**config.mk**
```make
export PLATFORM = asap7
export DESIGN_NAME = sensor_conditioner
export DESIGN_NICKNAME = d
export VERILOG_FILES = /design/src/rtl/sensor_conditioner.sv
export SDC_FILE = /design/constraint.sdc
export NUM_CORES = 1
export LEC_CHECK = 0
export BUFFER_PORTS_ARGS = -buffer_cell BUFx2_ASAP7_75t_R
export CELL_PAD_IN_SITES_DETAIL_PLACEMENT = 1
export CELL_PAD_IN_SITES_GLOBAL_PLACEMENT = 1
export CORE_MARGIN = 1.2
export CORE_UTILIZATION = 40
export CORNER = BC
export CTS_CLUSTER_DIAMETER = 50
export DETAILED_ROUTE_END_ITERATION = 10
export PLACE_DENSITY_LB_ADDON = 0.1
export SYNTH_ARGS = -nofsm -noshare
export SYNTH_HDL_FRONTEND = slang
export SYNTH_SLANG_ARGS = --single-unit
export TNS_END_PERCENT = 1
```
**constraint.sdc**
```tcl
# times in ps, capacitances in fF
create_clock -name clk -period 200 [get_ports clk]
set_input_delay 20 -clock clk [delete_from_list [all_inputs] [get_ports clk]]
set_output_delay 20 -clock clk [all_outputs]
set_load 1 [all_outputs]
```
**src/rtl/sensor_conditioner.sv**
```systemverilog
// Loop-detector front end for traffic_light: per-lane sync, debounce, request
// latch cleared on green service, and sticky stuck-detector fault with recall.
module sensor_conditioner #(
   parameter int DEB_CYCLES   = 4,
   parameter int STUCK_CYCLES = 1000,
   parameter int CNT_W        = 10
) (
   input  logic       clk,
   input  logic       rst,
   input  logic       raw_n,
   input  logic       raw_s,
   input  logic       raw_e,
   input  logic       raw_w,
   input  logic [1:0] n,
   input  logic [1:0] s,
   input  logic [1:0] e,
   input  logic [1:0] w,
   input  logic       fault_clr,
   output logic       nss,
   output logic       sns,
   output logic       ews,
   output logic       wes,
   output logic [3:0] fault
);

   localparam logic [CNT_W-1:0] DEB_MAX   = CNT_W'(DEB_CYCLES - 1);
   localparam logic [CNT_W-1:0] STUCK_MAX = CNT_W'(STUCK_CYCLES);
   localparam logic [1:0]       GREEN     = 2'b10;

   // Lane index: 0 north, 1 south, 2 east, 3 west.
   logic [3:0]       raw;
   logic [3:0]       green;
   logic [3:0]       sync1;
   logic [3:0]       sync2;
   logic [3:0]       deb;
   logic [3:0]       deb_prev;
   logic [3:0]       req;
   logic [3:0]       fault_q;
   logic [CNT_W-1:0] deb_cnt    [4];
   logic [CNT_W-1:0] stuck_cnt  [4];
   logic [CNT_W-1:0] stuck_next [4];

   assign raw   = {raw_w, raw_e, raw_s, raw_n};
   assign green = {w == GREEN, e == GREEN, s == GREEN, n == GREEN};

   always_comb begin
      for (int unsigned i = 0; i < 4; i++) begin
         stuck_next[i] = stuck_cnt[i];
         if (!deb[i])
            stuck_next[i] = '0;
         else if (stuck_cnt[i] != STUCK_MAX)
            stuck_next[i] = stuck_cnt[i] + CNT_W'(1);
      end
   end

   always_ff @(posedge clk or negedge rst) begin
      if (!rst) begin
         sync1    <= '0;
         sync2    <= '0;
         deb      <= '0;
         deb_prev <= '0;
         for (int unsigned i = 0; i < 4; i++)
            deb_cnt[i] <= '0;
      end else begin
         sync1    <= raw;
         sync2    <= sync1;
         deb_prev <= deb;
         for (int unsigned i = 0; i < 4; i++) begin
            if (sync2[i] != deb[i]) begin
               if (deb_cnt[i] == DEB_MAX) begin
                  deb[i]     <= ~deb[i];
                  deb_cnt[i] <= '0;
               end else begin
                  deb_cnt[i] <= deb_cnt[i] + CNT_W'(1);
               end
            end else begin
               deb_cnt[i] <= '0;
            end
         end
      end
   end

   // Green service takes priority over a coincident rising edge.
   always_ff @(posedge clk or negedge rst) begin
      if (!rst) begin
         req <= '0;
      end else begin
         for (int unsigned i = 0; i < 4; i++) begin
            if (green[i])
               req[i] <= 1'b0;
            else if (deb[i] && !deb_prev[i])
               req[i] <= 1'b1;
         end
      end
   end

   // Fault is raised on the same edge the counter reaches its limit.
   always_ff @(posedge clk or negedge rst) begin
      if (!rst) begin
         fault_q <= '0;
         for (int unsigned i = 0; i < 4; i++)
            stuck_cnt[i] <= '0;
      end else begin
         for (int unsigned i = 0; i < 4; i++) begin
            if (fault_clr) begin
               stuck_cnt[i] <= '0;
               fault_q[i]   <= 1'b0;
            end else begin
               stuck_cnt[i] <= stuck_next[i];
               if (stuck_next[i] == STUCK_MAX)
                  fault_q[i] <= 1'b1;
            end
         end
      end
   end

   assign nss   = req[0] | fault_q[0];
   assign sns   = req[1] | fault_q[1];
   assign ews   = req[2] | fault_q[2];
   assign wes   = req[3] | fault_q[3];
   assign fault = fault_q;

endmodule

```
== After elaboration in Yosys (flattened, before gate mapping) ==
Cells that the tools add are included.

* Add/subtract/negate cells: 8
* Eq/ne operators: 20
* Multiplexer cells: 36
* Bitwise gates (word level): 8
* Reductions and logical operators: 20

{| class="wikitable"
|+ Operators by type and width
! operator !! count
|-
| $mux W10 || 20
|-
| $add A10 B1 Y10 const B || 8
|-
| $eq A10 B10 Y1 const B || 4
|-
| $eq A10 B2 Y1 const B || 4
|-
| $ne A10 B10 Y1 const B || 4
|-
| $mux W1 || 16
|-
| $reduce_bool A2 Y1 || 8
|-
| $eq A2 B2 Y1 const B || 4
|-
| $reduce_and A2 Y1 || 4
|-
| $logic_and A1 B1 Y1 || 4
|-
| $logic_not A1 Y1 || 4
|-
| $ne A1 B1 Y1 || 4
|-
| $not A1 Y1 || 4
|-
| $or A1 B1 Y1 || 4
|}

* Register bits after elaboration: 104
* Input bits: 15
* Output and inout port bits: 8

== Logic depth before layout (Yosys ltp) ==
Gate-level depths: netlist (run 1).

* Word-level depth: 6
* Mapped depth: 6

== Least setup slack after synthesis (run 1) ==
No wires, ideal clock.

* Path type: flip-flop to flip-flop
* From: register stuck_cnt[30] in the netlist's numbering
* To: register fault_q[0] (netlist: fault[0])
* Library setup time: 15.5 ps
* Arrival time: 196.3 ps
* Data required time: 184.5 ps
* Path slack: -11.8 ps
* Stages on the path, launching flop included: 7
* Buffers on the path: 1
* Clock period less this slack: 211.8 ps
* Cell sequence: DFFASRHQNx1 OR5x1 BUFx3 OR3x2 OA21x2 OR5x1 OAI22x1

* Cells in the longest elaborated chain, start to end: 5
* Elaborated cells between the ends (all ways): 6

{| class="wikitable"
|+ Ends and longest elaborated chain
! item !! line !! RTL
|-
| start, declared || 40 || <nowiki>logic [CNT_W-1:0] stuck_cnt [4];</nowiki>
|-
| start signal, assigned by index || 109 || <nowiki>stuck_cnt[i] <= stuck_next[i];</nowiki>
|-
| $add A10 B1 Y10 or $ne A10 B10 Y1 (tied branches) || 52, 51 ||
|-
| $mux W10 * || 51 || <nowiki>else if (stuck_cnt[i] != STUCK_MAX)</nowiki>
|-
| $mux W10 * || 49 || <nowiki>if (!deb[i])</nowiki>
|-
| $eq A10 B10 Y1 * || 110 || <nowiki>if (stuck_next[i] == STUCK_MAX)</nowiki>
|-
| $reduce_bool A2 Y1 (no source line) * || n/a ||
|-
| end signal, assigned || 100 || <nowiki>fault_q <= '0;</nowiki>
|-
| end signal, assigned by index || 107 || <nowiki>fault_q[i] <= 1'b0;</nowiki>
|-
| end signal, assigned by index || 111 || <nowiki>fault_q[i] <= 1'b1;</nowiki>
|-
| end, declared || 38 || <nowiki>logic [3:0] fault_q;</nowiki>
|}

Every way passes the cells marked *; elsewhere a longest branch is shown, timed or not.
A chain may end at the register's enable or synchronous reset.

== Worst setup path in the final report (run 1) ==
Same ends and word-level chain as after synthesis.

==> results of run 1 <==
kinds of logic after synthesis:
| group | count (synthesis) |
|---|---|
| DFF | 104 |
| buffers and inverters | 46 |
| adders and majority gates | 1 |
| and+or+nand+nor | 202 |
| other | 1 |
| xor gates and xnor gates | 29 |
| AOI/OAI and AO/OA | 47 |
repair_timing:
action | CTS | global route
hold buffers | 32 | 0
endpoints found under the hold margin | 31 | 0
setup endpoints to repair | 0 | 1
setup buffers | 0 | 1
cell type report:
type | instances | area (µm²)
Tap cell | 96 | 2.799
Multi-Input combinational cell | 279 | 28.69
Tie cell | 104 | 4.549
Clock buffer | 14 | 1.545
Fill cell | 1127 | 82.99
Timing Repair Buffer | 109 | 8.923
Sequential cell | 104 | 39.42
Inverter | 42 | 1.837
final timing paths:
kind / start / endpoint / slack, ps / depth (start not counted)
setup reg to reg: stuck_cnt[30] / fault[0] / 3 / 5
hold reg to reg: sync1[0] / sync2[0] / 30 / 1
max in group asynchronous: rst / sync2[3] / 157 / 4
setup / recovery: stuck_cnt[30] / fault[0] / 3 / 5
hold / removal: raw_w / sync1[3] / 3 / 4
min in group asynchronous: rst / deb_cnt[21] / 7 / 4
tightest hold or removal path: stages:
cell and delay [ps]:
BUFx2 10, BUFx2 12, BUFx2 12, BUFx2 12
sequential cells by signal, indices dropped and copies added (netlist names):
| name | flops |
|---|---|
| deb_cnt | 40 |
| stuck_cnt | 40 |
| deb | 4 |
| sync1 | 4 |
| deb_prev | 4 |
| sync2 | 4 |
| req | 4 |
| fault | 4 |
through the flow:
step | worst slack [ps] | util, %
2_1_floorplan | -4.503 | -
3_3_place_gp | 9.893 | 49.08
3_5_place_dp | 8.095 | 49.08
4_1_cts | 4.662 | 51.35
5_1_grt | 1.068 | 51.40
6_report | 3.324 | 51.40
synth_stat cells, drive strengths merged:
master	n	area, µm²
MAJ	1	0.1312
XNOR2	6	0.9623
AOI21	1	0.1166
OAI21	19	2.216
OAI22	2	0.2916
XOR2	23	3.689
OR4	15	1.545
OA21	16	1.633
AND5	6	0.6998
NAND2	41	3.587
NOR2	12	1.050
OR2	14	1.225
DFFASRHQN	104	39.42
AO32	2	0.2333
NOR3	2	0.3208
OR5	10	1.166
OA211	2	0.2333
OR3	28	2.508
OA22	1	0.1458
TIEHI	1	0.04374
AND3	41	3.587
AO21	4	0.3499
BUF	4	0.3208
INV	42	1.837
AND4	7	0.7144
AND2	26	2.274
where the power goes:
part	internal, µW	switching [µW]	total, µW
Combinational	353	320	673
Sequential	668	83.6	752
Clock	183	236	419
per-layer routing:
metal	up-vias	GRT usage [%]	wire length [µm]
M1	1798	-	-
M2	2695	14.62	518
M3	129	14.23	670
M4	20	1.524	54
M5	0	1.921	26
M6	0	0	0
M7	-	0	0
==> metrics.cfg, run 1 <==
[clock_network]
path_clk_slew_ps = 21
htree_levels = 3
cts-root-buf = BUFx4
ctsLongestPathBuffers = 2
cts_buffers = 9
cts.sinks = 104
ctsResizeCount = 0
cts_tree = done
clk_latency_ps = 49

[layout]
drive_above_1_share_pct = 33.13
syn_to_final_growth_pct = 24.84
final_area_um2 = 87.77
layout_common_cells = 104 x DFFASRHQNx1, 104 x TIEHIx1, 57 x BUFx2, 52 x BUFx3, 42 x INVx1
layoutNonFillerInstCount = 748
finalNetCount = 664
diodes = 0

[power]
power_leakage_uw = 0.04268
p_per_area_nw_per_um2 = 21000
total_power_uw = 1844
ir_worst_vdd_uv = 5790

[floorplan]
dieHeight_um = 15.66
coreArea_um2 = 170.8
start_util_pct = 41.17
rows = 48
boundaryPins = 23
die_x_um = 15.66
die-area_um2 = 245.1

[synth]
synth-seq-cells = 104
synth-seq-area-share_pct = 56.08
syn_avg_cell_area_um2 = 0.1635
synth_area_um2 = 70.31
yosys.area_share.simple_pct = 26.57
synth_adder_area_share_pct = 0.1866
yosysWarnings = 1
synth_cells = 430
synth_compound_area_share_pct = 7.424
yosysUniqueCellTypes = 30
synthXorXnorAreaFrac_pct = 6.616
synth_comb_area_leader = simple AND/OR/NAND/NOR gates

[outcome]
status = complete, no violations

[grt]
grt_max_degree = 35
grt_pass1_wl_mm = 2.176
grt.total_usage_pct = 6.652
overflow = 0
grt_pass1_vias = 4721

[timing]
finalSetupViolations = 0
holdWs_ps = 3.031
max_freq_mhz = 5085
setup_tns_ps = 0
slew_violations = 0
rsz0062_at_grt = false
period_needed_ps = 196.7
finalCritPeriodShare_pct = 98.34
slew_headroom_pct = 77.12
finalHoldViolCount = 0
clock_skew_ps = 3.170
worstMarginPinSlew_ps = 73.22

[route]
wire_per_inst_um = 1.699
first_pass_iters = 4
drc_errors = 0
via_count = 4642
wl_mm = 1.271
drt_iter0_markers = 168
ant_nets = 0
vias_per_cell = 6.206

[critical_path]
critPathRequiredTime_ps = 234
critical_path.endpoint_type = register
critPathKind = register to register
crit_path_top_delay_cell = DFFASRHQNx1
cp_data_arrival_time_ps = 231
cp_num_buf_inv = 0
cpPeakStageDelay_ps = 53
critPathTopFamily = simple AND/OR/NAND/NOR gates
worst_path_most_repeated_cell = OR4x1
start_kind = register
crit_fanout = 4
worstPathCellList = OR3x4 -> XNOR2x2 -> OR4x1 -> OR4x1 -> OAI22x1

[worst_hold_path]
hold_class = input port to register

[placement]
hpwl_um = 934.1
place_congestion = 0.5513
place.port_buffers = 22
dp_cells = 701
placed_area_um2 = 83.81

[run]
cap_violations = 0

(Power assumes the default switching activity.)
==> run 2, diff against run 1 <==
- CORE_MARGIN: 1.2 -> default
- TNS_END_PERCENT: 1 -> default
- clock period: 200 -> 252 ps (I/O delays scaled with it)
==> metrics.cfg, run 2 (synthesis gave the netlist of run 1 again) <==
[critical_path]
crit_fanout = 6  ; was 4
start_kind = register  ; unchanged
critical_path.endpoint_type = register  ; unchanged
cp_data_arrival_time_ps = 260  ; was 231 ps
crit_path_top_delay_cell = DFFASRHQNx1  ; unchanged
cp_num_buf_inv = 0  ; unchanged
reg2reg_from = deb_cnt[0]  ; was stuck_cnt[30]
worst_path_most_repeated_cell = OR3x1  ; was OR4x1
critPathTopFamily = simple AND/OR/NAND/NOR gates  ; unchanged
critPathRequiredTime_ps = 291  ; was 234 ps
r2r_setup_slack_ps = 31  ; was 3 ps
reg2reg_depth = 5  ; unchanged
worstPathCellList = OR5x1 -> OR3x1 -> OR3x1 -> XOR2x2 -> AND2x2  ; was OR3x4 -> XNOR2x2 -> OR4x1 -> OR4x1 -> OAI22x1
reg2reg_to = deb_cnt[9]  ; was fault[0]
critPathKind = register to register  ; unchanged
cpPeakStageDelay_ps = 60  ; was 53 ps

[grt]
grt.total_usage_pct = 6.639  ; was 6.652%
grt_pass1_vias = 4343  ; was 4721
grt_max_degree = 33  ; was 35
overflow = 0  ; unchanged
grt_pass1_wl_mm = 2.005  ; was 2.176 mm

[clock_network]
cts.sinks = 104  ; unchanged
clk_latency_ps = 52  ; was 49 ps
htree_levels = 3  ; unchanged
cts_tree = done  ; unchanged
cts_setup_buffers = 0  ; unchanged
cts_buffers = 9  ; unchanged
path_clk_slew_ps = 25  ; was 21 ps
ctsLongestPathBuffers = 2  ; unchanged
cts-root-buf = BUFx4  ; unchanged

[run]
cap_violations = 0  ; unchanged

[floorplan]
die-area_um2 = 232.8  ; was 245.1 µm²
start_util_pct = 41.00  ; was 41.17%
die_x_um = 15.26  ; was 15.66 µm
dieHeight_um = 15.26  ; was 15.66 µm
boundaryPins = 23  ; unchanged
coreArea_um2 = 171.5  ; was 170.8 µm²
rows = 48  ; unchanged

[route]
first_pass_iters = 4  ; unchanged
wl_mm = 1.193  ; was 1.271 mm
vias_per_cell = 6.305  ; was 6.206
drt-m2-wl_um = 513  ; was 518 µm
wire_per_inst_um = 1.699  ; about the same
drt_iter0_markers = 154  ; was 168
drc_errors = 0  ; unchanged
ant_nets = 0  ; unchanged
routed.top_layer = M5  ; unchanged
via_count = 4426  ; was 4642
route.m4.wl_um = 53  ; was 54 µm
wl_m3_um = 601  ; was 670 µm

[timing]
clock_skew_ps = 4.289  ; was 3.170 ps
period_needed_ps = 221.2  ; was 196.7 ps
rsz0062_at_grt = false  ; unchanged
finalSetupViolations = 0  ; unchanged
finalCritPeriodShare_pct = 87.76  ; was 98.34%
slew_violations = 0  ; unchanged
slew_headroom_pct = 75.76  ; was 77.12%
finalHoldViolCount = 0  ; unchanged
worstMarginPinSlew_ps = 77.58  ; was 73.22 ps
holdWs_ps = 3.993  ; was 3.031 ps
max_freq_mhz = 4522  ; was 5085 MHz
setup_tns_ps = 0  ; unchanged

[power]
ir_worst_vdd_uv = 3806  ; was 5790 µV
power_leakage_uw = 0.03637  ; was 0.04268 µW
p_per_area_nw_per_um2 = 17460  ; was 21000 nW/µm²

[placement]
place_congestion = 0.5552  ; was 0.5513
hpwl_um = 844  ; was 934.1 µm
place.port_buffers = 22  ; unchanged

[layout]
multi_input_area_um2 = 28.68  ; was 28.69 µm²
layout_common_cells = 104 x DFFASRHQNx1, 104 x TIEHIx1, 52 x BUFx2, 42 x INVx1  ; was 104 x DFFASRHQNx1, 104 x TIEHIx1, 57 x BUFx2, 52 x BUFx3, 42 x INVx1
finalNetCount = 616  ; was 664
reg_top3 = deb_cnt x40, stuck_cnt x40  ; unchanged
drive_above_1_share_pct = 27.89  ; was 33.13%
seqCellArea_um2 = 39.42  ; unchanged
fillCellCount = 1089  ; was 1127
diodes = 0  ; unchanged
syn_to_final_growth_pct = 19.58  ; was 24.84%

[worst_hold_path]
hold_end = req[2]  ; was sync1[3]
hold_start = e[1]  ; was raw_w
whs_path_depth = 4  ; unchanged
hold_class = input port to register  ; unchanged

[outcome]
status = complete, no violations  ; unchanged

run 2: how the worst max path moves through the flow:
stage,slack (ps),start,to,depth (start not counted)
floorplan,40,stuck_cnt[30],fault[0],6
CTS,34,deb_cnt[0],deb_cnt[9],5
global route,29,deb_cnt[0],deb_cnt[9],5
detailed placement,36,deb_cnt[0],deb_cnt[9],5
global placement,39,deb_cnt[0],deb_cnt[9],5
finish,31,deb_cnt[0],deb_cnt[9],5
run 2: power breakdown:
group	internal, µW	switching, µW	total [µW]
clock	169	219	388
combinational	238	212	450
sequential	530	99.1	629
run 2: cell type report:
type | instances | share of cell area [%]
Clock buffer | 12 | 1.856
Sequential cell | 104 | 46.90
Inverter | 42 | 2.185
Clock inverter | 4 | 0.6937
Tie cell | 104 | 5.411
Timing Repair Buffer | 61 | 5.515
Multi-Input combinational cell | 279 | 34.11
Tap cell | 96 | 3.330
run 2: worst reg2reg max path, stage delays in order, from the launching register on:
cell         delay [ps]
DFFASRHQNx1          60
OR5x1                46
OR3x1                36
OR3x1                28
XOR2x2               25
AND2x2               14
run 2: what timing repair did:
item / 4_1_cts / 5_1_grt
hold buffers: 29 / 1
resized for setup: 0 / 0
endpoints found under the hold margin: 27 / 1
run 2: per-layer routing:
| layer | vias to the layer above | GRT usage (%) |
|---|---|---|
| M7 | - | 0 |
| M6 | 0 | 0 |
| M5 | 0 | 1.662 |
| M4 | 26 | 2.233 |
| M3 | 110 | 13.38 |
| M2 | 2586 | 15.20 |
| M1 | 1704 | - |
run 2: per-stage QoR:
| step | worst slack, ps | power [µW] | instances | area, µm² | util, % |
|---|---|---|---|---|---|
| 2_1_floorplan | 40.21 | 978.6 | 533 | 74.81 | - |
| 3_3_place_gp | 38.90 | 1067 | 656 | 79.74 | 46.51 |
| 3_5_place_dp | 36.47 | 1071 | 656 | 79.74 | 46.51 |
| 4_1_cts | 33.68 | 1478 | 701 | 84.00 | 48.99 |
| 5_1_grt | 29.03 | 1522 | 702 | 84.07 | 49.03 |
| 6_report | 30.84 | 1468 | 702 | 84.07 | 49.03 |
==> run 3, diff against run 2 <==
- SETUP_SLACK_MARGIN: default -> 40.0
- SKIP_CTS_REPAIR_TIMING: default -> 1
==> metrics.cfg, run 3 (synthesis gave the netlist of run 1 again) <==
[grt]
grt_pass1_vias = 4171  ; was 4343
grt.total_usage_pct = 6.486  ; was 6.639%
grt_pass1_wl_mm = 1.955  ; was 2.005 mm
grt_max_degree = 33  ; unchanged
overflow = 0  ; unchanged

[floorplan]
rows = 48  ; unchanged
die-area_um2 = 232.8  ; unchanged
boundaryPins = 23  ; unchanged
coreArea_um2 = 171.5  ; unchanged
dieHeight_um = 15.26  ; unchanged
start_util_pct = 41.00  ; unchanged
die_x_um = 15.26  ; unchanged

[layout]
reg_top3 = deb_cnt x40, stuck_cnt x40  ; unchanged
seqCellArea_um2 = 39.42  ; unchanged
finalNetCount = 636  ; was 616
final_area_um2 = 85.83  ; was 84.07 µm²
fillCellCount = 1106  ; was 1089
diodes = 0  ; unchanged
drive_above_1_share_pct = 30.35  ; was 27.89%
layout_common_cells = 104 x DFFASRHQNx1, 104 x TIEHIx1, 52 x BUFx2, 42 x INVx1  ; unchanged
multi_input_area_um2 = 28.69  ; was 28.68 µm²
syn_to_final_growth_pct = 22.09  ; was 19.58%

[timing]
slew_headroom_pct = 75.08  ; was 75.76%
worstMarginPinSlew_ps = 79.74  ; was 77.58 ps
setup_tns_ps = 0  ; unchanged
finalSetupViolations = 0  ; unchanged
period_needed_ps = 212.2  ; was 221.2 ps
rsz0062_at_grt = true  ; was false
finalHoldViolCount = 0  ; unchanged
slew_violations = 0  ; unchanged
max_freq_mhz = 4712  ; was 4522 MHz
finalCritPeriodShare_pct = 84.22  ; was 87.76%
clock_skew_ps = 4.490  ; was 4.289 ps

[critical_path]
cp_data_arrival_time_ps = 251  ; was 260 ps
critPathKind = register to register  ; unchanged
startpoint = deb_cnt[0]  ; unchanged
start_kind = register  ; unchanged
cp-endpoint = deb_cnt[9]  ; unchanged
reg2reg_depth = 5  ; unchanged
crit_fanout = 6  ; unchanged
r2r_setup_slack_ps = 40  ; was 31 ps
critical_path.endpoint_type = register  ; unchanged
critPathRequiredTime_ps = 291  ; about the same
reg2reg_to = deb_cnt[9]  ; unchanged
reg2reg_from = deb_cnt[0]  ; unchanged

[power]
p_per_area_nw_per_um2 = 17700  ; was 17460 nW/µm²
ir_worst_vdd_uv = 3811  ; was 3806 µV
power_leakage_uw = 0.03881  ; was 0.03637 µW
total_power_uw = 1519  ; was 1468 µW

[outcome]
status = complete, no violations  ; unchanged

[clock_network]
clk_latency_ps = 52  ; about the same
cts-root-buf = BUFx4  ; unchanged
ctsLongestPathBuffers = 2  ; unchanged
cts.sinks = 104  ; unchanged
path_clk_slew_ps = 25  ; about the same
cts_buffers = 9  ; unchanged
htree_levels = 3  ; unchanged
cts_tree = done  ; unchanged

[route]
wire_per_inst_um = 1.675  ; was 1.699 µm
via_count = 4543  ; was 4426
ant_nets = 0  ; unchanged
drt_iter0_markers = 134  ; was 154
vias_per_cell = 6.292  ; was 6.305
drc_errors = 0  ; unchanged
wl_mm = 1.209  ; was 1.193 mm
first_pass_iters = 4  ; unchanged

[worst_hold_path]
hold_start = e[1]  ; unchanged
hold_class = input port to register  ; unchanged

[placement]
place.port_buffers = 22  ; unchanged
placed_area_um2 = 79.74  ; unchanged
place_congestion = 0.5552  ; unchanged
hpwl_um = 844  ; unchanged

[run]
cap_violations = 0  ; unchanged

==> run 3: through the flow <==
stage / hold WS [ps] / cells / worst slack [ps] / utilization, %
5_1_grt: 0.9735 / 722 / 37.89 / 50.06
6_report: 4.371 / 722 / 39.76 / 50.06
2_1_floorplan: 8.297 / 533 / 40.21 / -
3_3_place_gp: 26.29 / 656 / 38.90 / 46.51
3_5_place_dp: 26.33 / 656 / 36.47 / 46.51
4_1_cts: -31.57 / 672 / 33.68 / 47.76
==> run 3: critical path, cell delays in order, from the launching register on <==
cell         delay, ps
DFFASRHQNx1         57
OR5x1               42
OR3x2               34
OR3x1               26
XOR2x2              25
AND2x2              14
==> run 3: layout make-up <==
| type | count | share of cell area [%] |
|---|---|---|
| clock inverter | 4 | 0.6795 |
| timing repair buffer | 81 | 7.440 |
| clock buffer | 12 | 1.818 |
| inverter | 42 | 2.140 |
| tie | 104 | 5.300 |
| multi-input combinational | 279 | 33.43 |
| sequential | 104 | 45.93 |
| tap | 96 | 3.261 |
==> run 3: per-layer routing <==
layer  track usage [%]  vias up  wire length (µm)
M7                   0        -                 0
M6                   0        0                 0
M5               1.805        0                23
M4               2.302       26                55
M3               12.92      117               608
M2               14.76     2656               521
M1                   -     1744                 -
==> run 3: report_power, final <==
| part | leakage (µW) | switching, µW | internal [µW] | total (µW) |
|---|---|---|---|---|
| combinational | 0.0263 | 233 | 280 | 513 |
| clock | 0.00158 | 219 | 169 | 388 |
| sequential | 0.0109 | 88.1 | 530 | 618 |
| total | 0.0388 | 541 | 978 | 1520 |
==> run 3: worst min-delay path by stage <==
stage	slack [ps]	cells after the start	end
3_5_place_dp	26	1	sync1[1]
3_3_place_gp	26	1	sync1[1]
4_1_cts	-32	1	sync1[3]
6_report	4	4	req[2]
2_1_floorplan	8	0	deb[0]
5_1_grt	1	4	req[2]
